<file path="src/rtl/bidir_bus_ctrl.sv">
// Half-duplex arbiter for a shared bidirectional bus buffer. It alternates ownership
// round-robin, caps each tenure's length, and inserts bus-quiet cycles before any direction flip.
module bidir_bus_ctrl #(
  parameter int TURN_CYC  = 2,
  parameter int MAX_BURST = 16
) (
  input  logic clk,
  input  logic rst,
  input  logic req_a,
  input  logic req_b,
  output logic gnt_a,
  output logic gnt_b,
  output logic dir,
  output logic oe,
  output logic busy
);

  typedef enum logic [1:0] {
    IDLE  = 2'd0,
    TURN  = 2'd1,
    OWN_A = 2'd2,
    OWN_B = 2'd3
  } state_t;

  localparam logic [3:0] TURN_INIT  = 4'(TURN_CYC - 1);
  localparam logic [7:0] BURST_LAST = 8'(MAX_BURST - 1);
  localparam logic       SIDE_A     = 1'b0;
  localparam logic       SIDE_B     = 1'b1;

  state_t     state_reg;
  logic [3:0] turn_cnt_reg;
  logic [7:0] burst_cnt_reg;
  logic       last_owner_reg;

  // A tie goes to whichever side did not own the bus last.
  logic win_b;
  logic any_req;
  logic turn_req;

  assign any_req  = req_a | req_b;
  assign win_b    = req_b & (~req_a | (last_owner_reg == SIDE_A));
  assign turn_req = dir ? req_b : req_a;

  always_ff @(posedge clk or posedge rst) begin
    if (rst) begin
      state_reg      <= IDLE;
      turn_cnt_reg   <= '0;
      burst_cnt_reg  <= '0;
      last_owner_reg <= SIDE_B;
      gnt_a          <= 1'b0;
      gnt_b          <= 1'b0;
      dir            <= 1'b0;
      oe             <= 1'b0;
      busy           <= 1'b0;
    end else begin
      case (state_reg)
        IDLE: begin
          if (any_req) begin
            busy <= 1'b1;
            if (win_b == dir) begin
              state_reg     <= win_b ? OWN_B : OWN_A;
              burst_cnt_reg <= '0;
              gnt_a         <= ~win_b;
              gnt_b         <= win_b;
              oe            <= 1'b1;
            end else begin
              // Direction flips only here, while oe is already low.
              state_reg    <= TURN;
              dir          <= win_b;
              turn_cnt_reg <= TURN_INIT;
            end
          end
        end

        TURN: begin
          if (turn_cnt_reg == 4'd0) begin
            if (turn_req) begin
              state_reg     <= dir ? OWN_B : OWN_A;
              burst_cnt_reg <= '0;
              gnt_a         <= ~dir;
              gnt_b         <= dir;
              oe            <= 1'b1;
            end else begin
              state_reg <= IDLE;
              busy      <= 1'b0;
            end
          end else begin
            turn_cnt_reg <= turn_cnt_reg - 4'd1;
          end
        end

        OWN_A, OWN_B: begin
          if (!(state_reg == OWN_A ? req_a : req_b) || burst_cnt_reg == BURST_LAST) begin
            state_reg      <= IDLE;
            last_owner_reg <= (state_reg == OWN_B) ? SIDE_B : SIDE_A;
            gnt_a          <= 1'b0;
            gnt_b          <= 1'b0;
            oe             <= 1'b0;
            busy           <= 1'b0;
          end else begin
            burst_cnt_reg <= burst_cnt_reg + 8'd1;
          end
        end

        default: begin
          state_reg <= IDLE;
          gnt_a     <= 1'b0;
          gnt_b     <= 1'b0;
          oe        <= 1'b0;
          busy      <= 1'b0;
        end
      endcase
    end
  end

endmodule

</file>
<file path="config.mk">
export PLATFORM = ihp-sg13g2
export DESIGN_NAME = bidir_bus_ctrl
export DESIGN_NICKNAME = d
export VERILOG_FILES = /design/src/rtl/bidir_bus_ctrl.sv
export SDC_FILE = /design/constraint.sdc
export NUM_CORES = 1
export LEC_CHECK = 0
export ABC_AREA = 1
export BUFFER_PORTS_ARGS = -buffer_cell sg13g2_buf_2
export CORE_ASPECT_RATIO = 0.9
export CORE_MARGIN = 20
export CORE_UTILIZATION = 45
export DETAILED_ROUTE_END_ITERATION = 8
export HOLD_SLACK_MARGIN = 0.05
export PLACE_DENSITY_LB_ADDON = 0.15
export SLEW_MARGIN = 25
export SYNTH_ARGS = -nofsm -noshare
export SYNTH_HDL_FRONTEND = slang
export SYNTH_SLANG_ARGS = --single-unit
</file>
<file path="constraint.sdc">
create_clock -name clk -period 1.56 [get_ports clk]
set_clock_uncertainty 0.2 [all_clocks]
set_input_delay 0.078 -clock clk [delete_from_list [all_inputs] [get_ports clk]]
set_output_delay 0.078 -clock clk [all_outputs]
set_load 0.03 [all_outputs]
</file>
==> out/results.tsv, run 1 <==
stage	metric	value	unit
outcome	outcome	completed	
global_routing	pin count of the biggest net entering global routing	9	
worst_setup_path	CP Capture Type	flip-flop	
final_layout	ANT cells	0	
final_layout	P&R area growth vs syn	10.47	%
cts	CTS tree	done	
sta	Setup TNS	0	ns
synth	post-synth top area share	48.74	%
global_routing	antenna violations before repair	0	
cts	Clk Latency, worst-skew pair	0.19	ns
min_path	HP Class	reg -> reg	
synth	post-synth net total	146	
synth	Syn Inst Count	142	
global_routing	total track usage	4.001	%
sta	final period utilization	93.83	%
synth	#FFs+latches synth	20	
drt	DRC viols	0	
floorplan	Starting Density	47.43	%
power	leakage	132.8	nW
final_layout	max reg flops	8	
sta	Worst slew margin	90.08	%
floorplan	die width	110.5	µm
global_routing	global-route wire length before repair	5.076	mm
placed_design	Port Buf Inserts	8	
synth	largest cells by area after synthesis	dfrbpq_1, nand2_1, o21ai_1, inv_1, a21oi_1	
worst_setup_path	flop2flop setup slack	0.17	ns
placed_design	Routability Congestion	0.4684	
synth	Synth area leader	dfrbpq_1	
power	PwrDens	846.5	mW/mm²
floorplan	tap cells	0	
floorplan	Die ar.	0.01142	mm²
global_routing	vias in the first global route	938	
drt	total number of vias	962	
sta	endpoints failing hold	0	
cts	CTS Sinks	20	
sta	post-layout min period	1.464	ns
synth	number of distinct library cells after synthesis	20	
worst_setup_path	critical path's slowest cell	dlygate4sd3_1	
floorplan	Top Ports	9	
drt	drt pass-1 iters	4	
power	VDD IR-drop max	5820	µV
floorplan	standard-cell rows	16	
min_path	Min-Delay Path Depth	2	
cts	htree depth	2	
sta	Worst-Margin Slew	0.2488	ns
synth	most frequent cell after synthesis	nand2_1	
drt	Vias per Instance	5.902	
synth	Syn Area/Cell	14.16	µm²
worst_setup_path	CP cell instances	dlygate4sd3_1, buf_2, nand2_1, nand2_1, xnor2_1, nor2b_1, nor2_2, nand2_2, buf_1, o21ai_1	
cts	Post-CTS Setup Bufs	0	
worst_setup_path	critical path type	in -> reg	
drt	final WL	3.030	mm
global_routing	gr ovfl total	0	
placed_design	post-DP HPWL	2.337	mm
worst_setup_path	WP data arrival	1.32	ns
sta	fmax	683.2	MHz
sta	count of final setup violators	0	
synth	Seq/Total Area, Yosys	48.74	%
drt	DRT iter0 DRCs	62	
sta	Slew Viols, Final	0	
final_layout	# nets final	169	
cts	clk root buf	buf_4	
drt	antenna-violating nets left	0	
floorplan	Die Y-Extent	103.4	µm
worst_setup_path	most frequent CP cell	nand2_1	
sta	unrepaired setup endpoints after global routing	false	
synth	Synthesis Warnings	1	
cts	Longest Clk Path Bufs	2	
worst_setup_path	startpoint types	input port	
placed_design	placed cell count	154	
floorplan	Core Region	0.004238	mm²
drt	wire per inst	18.59	µm
cts	clock-pin slew on the worst setup and hold paths	0.04	ns
cts	CTS Buf Count	5	
final_layout	Final Non-Filler Cells	163	
flow_run	max-cap viol count	0	
sta	max-fanout violation count	0	
worst_setup_path	Req. time, crit path	1.42	ns
worst_setup_path	Worst R2R Path Depth	9	
worst_setup_path	crit path max fanout	8	
synth	Main synth FF type	dfrbpq_1	
final_layout	share of layout cells above drive strength 1	13.50	%
worst_setup_path	slowest stage delay, CP	0.36	ns
synth	synthesized area	0.002010	mm²
synth	most frequent cells after synthesis	nand2_1, dfrbpq_1, inv_1, o21ai_1, nor2_1	
## cell type report
cell class | count | area, µm²
clock buffer | 5 | 72.58
fill | 259 | 2018
inverter | 19 | 103.4
multi-input combinational | 101 | 883.6
sequential | 20 | 979.8
timing repair buffer | 18 | 181.4
## worst paths after layout
check / to / from
min reg2reg: turn_cnt_reg[3] / turn_cnt_reg[3]
max in group asynchronous: busy / rst
min: turn_cnt_reg[3] / turn_cnt_reg[3]
max reg2reg: burst_cnt_reg[2] / burst_cnt_reg[0]
min in group asynchronous: turn_cnt_reg[1] / rst
max: burst_cnt_reg[2] / req_a
## metrics by stage
step | worst slack (ns) | utilization, % | cell area (µm²) | power [mW] | hold WS [ns]
floorplan | 0.3293 | - | 2010 | 1.569 | 0.03112
global placement | 0.1962 | 49.06 | 2079 | 1.657 | 0.06866
detailed placement | 0.1154 | 49.06 | 2079 | 1.655 | 0.06944
CTS | 0.08482 | 52.31 | 2217 | 1.893 | 0.08023
global route | 0.006789 | 52.40 | 2221 | 2.000 | 0.09490
finish | 0.09632 | 52.40 | 2221 | 1.880 | 0.07531
## what timing repair did
item | in CTS | in global routing
resized for setup | 0 | 1
hold endpoints to repair | 8 | 0
endpoints found under the setup margin | 0 | 2
hold buffers | 4 | 0
## cells in the final DEF, fill, tap and decap left out, drive strengths merged
master	count
a21o	2
a21oi	8
a22oi	2
buf	19
dfrbpq	20
dlygate4sd3	4
inv	19
nand2	38
nand2b	5
nand3	7
nand3b	1
nand4	1
nor2	12
nor2b	1
nor3	3
o21ai	18
or2	2
xnor2	1
## cell families (layout without fill, tap and decap cells)
kind of cell,after synthesis,in the layout,share of synthesized area (%)
buffers and inverters,21,42,7.491
xor gates and xnor gates,1,1,0.7220
DFF,20,20,48.74
and+or+nand+nor,70,70,28.97
AOI/OAI and AO/OA,30,30,14.08
## where the power goes
part	internal [mW]	switching [mW]
combinational	0.232	0.433
clock	0.118	0.106
sequential	0.927	0.0647
total	1.28	0.604
## layer usage
layer,GRT usage (%),up-vias,share of wire (%),routed length (µm)
Metal5,0,-,0,0
Metal4,0,0,1.7,51
Metal2,9.758,429,52,1575
Metal3,6.641,18,46,1403
Metal1,-,515,-,-
## worst max-delay path: cells and delay by family
family | cells | cell delay (ns)
xor+xnor | 1 | 0.12
simple gates | 5 | 0.41
buf+inv | 3 | 0.60
compound gates | 1 | 0.12
No activity file was read; power rests on OpenSTA's default activity.
==> inputs of run 2 (changes only) <==
==> constraint.sdc (replaced) <==
create_clock -name clk -period 1.56 [get_ports clk]
set_clock_uncertainty 0.2 [all_clocks]
set_input_delay 0.156 -clock clk [delete_from_list [all_inputs] [get_ports clk]]
set_output_delay 0.156 -clock clk [all_outputs]
set_load 0.03 [all_outputs]
==> out/results.tsv, run 2 (synthesis gave the netlist of run 1 again) <==
stage	metric	value	unit	change
final_layout	fillcell total	261		+0.77%
sta	post-layout min period	1.437	ns	-0.02684 ns
drt	total number of vias	908		-5.6%
worst_setup_path	slowest stage delay, CP	0.34	ns	-0.02 ns
sta	Slew Viols, Final	0		unchanged
worst_setup_path	Bufs and invs on worst path	3		unchanged
power	VDD IR-drop max	13190	µV	+130%
global_routing	antenna violations before repair	0		unchanged
sta	Worst-Margin Slew	0.2486	ns	-0.0002100 ns
floorplan	die width	110.5	µm	unchanged
drt	drt pass-1 iters	4		unchanged
worst_setup_path	CP Capture Type	flip-flop		
final_layout	Final Core Density	51.28	%	-1.1 points
global_routing	global-route wire length before repair	5.169	mm	+1.8%
final_layout	max reg flops	8		unchanged
final_layout	ANT cells	0		unchanged
cts	CTS Buf Count	5		unchanged
worst_setup_path	CP cell instances	dlygate4sd3_1, buf_2, nand2_1, nand3_1, nand3_1, nor2_2, nand2_2, buf_2, o21ai_1		
power	PwrDens	870.2	mW/mm²	+2.8%
sta	unrepaired setup endpoints after global routing	false		
worst_setup_path	startpoint types	input port		
cts	Clk Latency, worst-skew pair	0.19	ns	about the same
power	switching pwr	618.4	µW	+2.4%
floorplan	Die ar.	0.01142	mm²	unchanged
final_layout	P&R area growth vs syn	8.123	%	
cts	CTS Sinks	20		unchanged
drt	wire per inst	19.11	µm	+2.8%
final_layout	Multi-input gate area	883.6	µm²	unchanged
cts	clk root buf	buf_4		
placed_design	Port Buf Inserts	8		unchanged
drt	final WL	3.057	mm	+0.89%
final_layout	FF/Latch Area	979.8	µm²	unchanged
worst_setup_path	critical path startpoint	req_b		
floorplan	tap cells	0		unchanged
floorplan	Starting Density	47.43	%	unchanged
sta	Worst slew margin	90.08	%	about the same
placed_design	post-DP HPWL	2.368	mm	+1.3%
placed_design	placed cell count	154		unchanged
floorplan	Core Region	0.004238	mm²	unchanged
final_layout	most frequent cells in the layout	nand2_1, dfrbpq_1, inv_1, o21ai_1, nor2_1		
floorplan	standard-cell rows	16		unchanged
worst_setup_path	critical path type	in -> reg		
power	total power	1.892	mW	+0.62%
drt	antenna-violating nets left	0		unchanged
worst_setup_path	Critical Path Stages	9		-1
placed_design	Routability Congestion	0.4682		about the same
final_layout	final instance area	0.002174	mm²	-2.1%
sta	Setup TNS	0	ns	unchanged
worst_setup_path	reg2reg end	burst_cnt_reg[2]		
cts	Longest Clk Path Bufs	2		unchanged
power	Int Pwr	1.273	mW	-0.23%
worst_setup_path	reg2reg start	state_reg[0]		
cts	htree depth	2		unchanged
cts	clock-pin slew on the worst setup and hold paths	0.04	ns	about the same
power	clock network fraction of design power	12.2	%	+0.3 points
sta	final period utilization	92.11	%	-1.7 points
outcome	outcome	completed		
worst_setup_path	critical path's slowest cell	dlygate4sd3_1		
global_routing	pin count of the biggest net entering global routing	9		unchanged
sta	final setup margin	0.1232	ns	+0.02684 ns
sta	endpoints failing hold	0		unchanged
final_layout	# nets final	166		-1.8%
sta	max-fanout violation count	0		unchanged
floorplan	Die Y-Extent	103.4	µm	unchanged
worst_setup_path	Req. time, crit path	1.42	ns	about the same
final_layout	share of layout cells above drive strength 1	14.37	%	+0.88 points
power	switching fraction of total power	32.69	%	+0.57 points
worst_setup_path	WP data arrival	1.30	ns	-0.02 ns
worst_setup_path	family with the most delay on the worst path	buffers and inverters		
sta	count of final setup violators	0		unchanged
power	leakage	135.6	nW	+2.1%
drt	DRC viols	0		unchanged
global_routing	vias in the first global route	932		-0.64%
final_layout	Final Non-Filler Cells	160		-1.8%
power	Logic pwr share	35.4	%	about the same
drt	DRT iter0 DRCs	34		-45%
worst_setup_path	flop2flop setup slack	0.17	ns	about the same
flow_run	max-cap viol count	0		unchanged
cts	CTS tree	done		
sta	fmax	696.0	MHz	+1.9%
min_path	HP Class	in -> reg		
worst_setup_path	worst setup path endpoint	burst_cnt_reg[2]		
worst_setup_path	Worst R2R Path Depth	9		unchanged
placed_design	area post-placement	0.002079	mm²	unchanged
sta	WHS	0.05292	ns	-0.02239 ns
drt	Vias per Instance	5.675		-3.8%
power	Sequential Power Share	52.4	%	-0.3 points
global_routing	gr ovfl total	0		unchanged
global_routing	total track usage	4.073	%	+0.073 points
worst_setup_path	crit path max fanout	8		unchanged
final_layout	commonest non-fill, non-tap cell in the layout	nand2_1		
placed_design	pre-CTS WS	0.1503	ns	+0.03485 ns
floorplan	Top Ports	9		unchanged
-- run 2: cell count changes in the layout (fill, tap and decap cells not counted), sizes merged --
cell,before,now
dlygate4sd3,4,1
-- run 2: repair_timing --
item | CTS | global route
endpoints found under the setup margin | 0 | 3
hold buffers | 1 | 0
endpoints found under the hold margin | 1 | 0
setup buffers | 0 | 0
gates resized for setup | 0 | 2
-- run 2: layout make-up --
type	count	area share (%)
Timing Repair Buffer	15	6.177
Sequential cell	20	45.08
Inverter	19	4.758
Clock buffer	5	3.339
Multi-Input combinational cell	101	40.65
-- run 2: power by group through the flow --
stage | clock [mW] | combinational (mW) | sequential [mW]
2_1_floorplan | 0 | 0.524 | 1.04
3_3_place_gp | 0 | 0.656 | 0.998
3_5_place_dp | 0 | 0.660 | 1.00
4_1_cts | 0.239 | 0.668 | 0.992
5_1_grt | 0.258 | 0.756 | 1.00
6_report | 0.232 | 0.669 | 0.991
-- run 2: worst min-delay path, cell delays in order --
cell and delay (ns):
buf_2 0.07, nand2_1 0.07, nand2_2 0.06, o21ai_1 0.05
-- run 2: worst min-delay path by stage --
stage,from,endpoint,cells past startpoint
after floorplan,turn_cnt_reg[3],turn_cnt_reg[3],2
after global placement,turn_cnt_reg[3],turn_cnt_reg[3],2
after detailed placement,turn_cnt_reg[3],turn_cnt_reg[3],2
after CTS,rst,turn_cnt_reg[1],2
after global routing,req_a,dir,4
final,req_a,dir,4
-- run 2: layer usage --
metal / part of all wire [%] / GRT usage [%] / wire length (µm)
Metal2: 54 / 10.22 / 1650
Metal3: 45 / 6.453 / 1383
Metal4: 0.75 / 0.1273 / 23
Metal5: 0 / 0 / 0
==> inputs of run 3 (changes only) <==
Settings changed: ABC_AREA 1 to 0, SLEW_MARGIN 25 to default.
==> out/results.tsv, run 3 <==
stage	metric	value	unit	change
cts	CTS Buf Count	5		unchanged
placed_design	Port Buf Inserts	8		unchanged
worst_setup_path	reg2reg start	state_reg[0]		
final_layout	P&R area growth vs syn	6.998	%	
min_path	hold path start	req_b		
final_layout	Final Core Density	53.37	%	+2.1 points
worst_setup_path	flop2flop setup slack	0.12	ns	-0.05 ns
final_layout	most frequent cells in the layout	dfrbpq_1, o21ai_1, inv_1, nor2_1, buf_1		
cts	Longest Clk Path Bufs	2		unchanged
final_layout	max reg flops	8		unchanged
floorplan	Die Y-Extent	106.8	µm	+3.3%
drt	antenna-violating nets left	0		unchanged
sta	Slew Viols, Final	0		unchanged
floorplan	Die ar.	0.01219	mm²	+6.8%
synth	Synthesis Warnings	1		unchanged
sta	unrepaired setup endpoints after global routing	false		
final_layout	fillcell total	279		+6.9%
sta	fmax	696.7	MHz	+0.10%
synth	Syn Inst Count	144		+1.4%
global_routing	vias in the first global route	1066		+14%
placed_design	Routability Congestion	0.4751		+1.5%
cts	clock-pin slew on the worst setup and hold paths	0.04	ns	about the same
worst_setup_path	Req. time, crit path	1.42	ns	about the same
synth	complex-gate fraction of the synthesized area	16.51	%	+2.4 points
synth	number of distinct library cells after synthesis	31		+55%
synth	Synth area leader	dfrbpq_1		
cts	CTS Sinks	20		unchanged
drt	total number of vias	1058		+17%
floorplan	Starting Density	49.88	%	+2.4 points
final_layout	FF/Latch Area	979.8	µm²	unchanged
power	PwrDens	866.3	mW/mm²	-0.45%
sta	Setup TNS	0	ns	unchanged
floorplan	Top Ports	9		unchanged
min_path	hold worst-path end	dir		
synth	post-synth top area share	43.94	%	-4.8 points
sta	count of final setup violators	0		unchanged
drt	drt pass-1 iters	4		unchanged
sta	max-fanout violation count	0		unchanged
synth	Main synth FF type	dfrbpq_1		
placed_design	area post-placement	0.002302	mm²	+11%
global_routing	antenna violations before repair	0		unchanged
flow_run	max-cap viol count	0		unchanged
global_routing	total track usage	4.595	%	+0.52 points
worst_setup_path	startpoint types	flip-flop		
drt	Vias per Instance	6.531		+15%
synth	most frequent cells after synthesis	dfrbpq_1, o21ai_1, inv_1, nor2_1		
synth	Seq/Total Area, Yosys	43.94	%	-4.8 points
final_layout	commonest non-fill, non-tap cell in the layout	dfrbpq_1		
cts	htree depth	2		unchanged
floorplan	tap cells	0		unchanged
worst_setup_path	Worst R2R Path Depth	6		-3
drt	DRC viols	0		unchanged
final_layout	share of layout cells above drive strength 1	11.11	%	-3.3 points
outcome	outcome	completed		
sta	final period utilization	92.01	%	-0.094 points
cts	CTS tree	done		
cts	Clk Latency, worst-skew pair	0.19	ns	about the same
worst_setup_path	CP Capture Type	flip-flop		
synth	post-synthesis mux area share	5.778	%	+5.8 points
global_routing	gr ovfl total	0		unchanged
synth	most frequent cell after synthesis	dfrbpq_1		
cts	clk root buf	buf_4		
power	VDD IR-drop max	6126	µV	-54%
floorplan	Core Region	0.004471	mm²	+5.5%
drt	final WL	3.623	mm	+19%
cts	cts hold-fix bufs	0		-1
synth	synthesized area	0.002230	mm²	+11%
synth	simple-gate area share of the yosys netlist	24.17	%	-4.8 points
min_path	HP Class	in -> reg		
synth	#FFs+latches synth	20		unchanged
power	leakage	134.5	nW	-0.84%
drt	wire per inst	22.36	µm	+17%
sta	Worst-Margin Slew	0.2357	ns	-0.01286 ns
sta	post-layout min period	1.435	ns	-0.001466 ns
synth	main combinational cell family by area after synthesis	simple AND/OR/NAND/NOR gates		
placed_design	post-DP HPWL	2.753	mm	+16%
worst_setup_path	crit path max fanout	8		unchanged
synth	largest cells by area after synthesis	dfrbpq_1, o21ai_1, mux2_1, nor2_1, inv_1		
global_routing	global-route wire length before repair	6.127	mm	+19%
global_routing	pin count of the biggest net entering global routing	9		unchanged
final_layout	ANT cells	0		unchanged
floorplan	die width	114.2	µm	+3.4%
final_layout	final instance area	0.002386	mm²	+9.8%
worst_setup_path	reg2reg end	burst_cnt_reg[3]		
final_layout	Multi-input gate area	0.001105	mm²	+25%
min_path	Min-Delay Path Depth	3		-1
worst_setup_path	critical path type	reg -> reg		
synth	post-synth net total	148		+1.4%
sta	endpoints failing hold	0		unchanged
synth	Syn Area/Cell	15.49	µm²	+9.4%
final_layout	# nets final	168		+1.2%
synth	XOR/XNOR share of the synthesized area	2.604	%	+1.9 points
floorplan	standard-cell rows	16		unchanged
sta	Worst slew margin	90.60	%	+0.51 points
worst_setup_path	WP data arrival	1.30	ns	about the same
drt	DRT iter0 DRCs	42		+24%
## run 3: changes by cell type after synthesis, moves of 4 or more
cell	before	now
nand2_1	33	5
mux2_1	0	6
inv_1	19	14
nand2_2	5	0
a21o_1	2	6
and2_1	0	4
nor4_1	0	4
or2_1	2	6
## run 3: worst max-delay path: stages, from the launching register on
cell	delay [ns]
dfrbpq_1	0.27
nand2b_1	0.20
nor2_1	0.15
or2_1	0.19
buf_1	0.14
nor4_1	0.06
o21ai_1	0.09
## run 3: area by class of cell
type	count	area share, %
inverters	14	3.194
clock buffers	5	3.042
repair buffers	19	6.388
flip-flops and latches	20	41.06
multi-input cells	104	46.31
## run 3: cells by family (layout without fill, tap and decap cells)
logic type,after synthesis,in the layout
DFF,20,20
and+or+nand+nor,57,57
xor gates and xnor gates,4,4
buffers and inverters,20,38
AOI/OAI and AO/OA,36,36
muxes,7,7
## run 3: power breakdown
| group | switching, mW | total [mW] | internal (mW) |
|---|---|---|---|
| logic | 0.448 | 0.787 | 0.340 |
| registers | 0.111 | 1.05 | 0.941 |
| clock network | 0.110 | 0.228 | 0.118 |
| total | 0.669 | 2.07 | 1.40 |
## run 3: per-stage QoR
stage                     worst slack (ns)  cells  hold WS (ns)  total power [mW]
after floorplan                     0.2686    144       0.05833             1.678
after global placement              0.1765    157       0.08210             1.821
after detailed placement            0.1002    157       0.07577             1.840
after CTS                          0.08927    162       0.05077             2.074
after global routing              0.003072    162       0.05714             2.213
final                               0.1246    162       0.05372             2.067
## run 3: how the worst max path moves through the flow
stage	startpoint	to	slack, ns	cells past startpoint
floorplan	state_reg[1]	burst_cnt_reg[7]	0.27	6
CTS	turn_cnt_reg[0]	burst_cnt_reg[3]	0.09	6
global route	state_reg[0]	burst_cnt_reg[3]	0.003	6
detailed placement	turn_cnt_reg[0]	burst_cnt_reg[3]	0.10	6
finish	state_reg[0]	burst_cnt_reg[3]	0.12	6
global placement	state_reg[0]	burst_cnt_reg[7]	0.18	6
## run 3: metal layers
layer / up-vias / track usage (%) / wire length (µm)
Metal5: - / 0 / 0
Metal1: 560 / - / -
Metal4: 0 / 0 / 103
Metal2: 479 / 10.45 / 1733
Metal3: 19 / 8.174 / 1786
## run 3: what timing repair did
item | 4_1_cts | 5_1_grt
setup endpoints to repair | 0 | 2
resized for setup | 0 | 1
setup buffers | 0 | 0
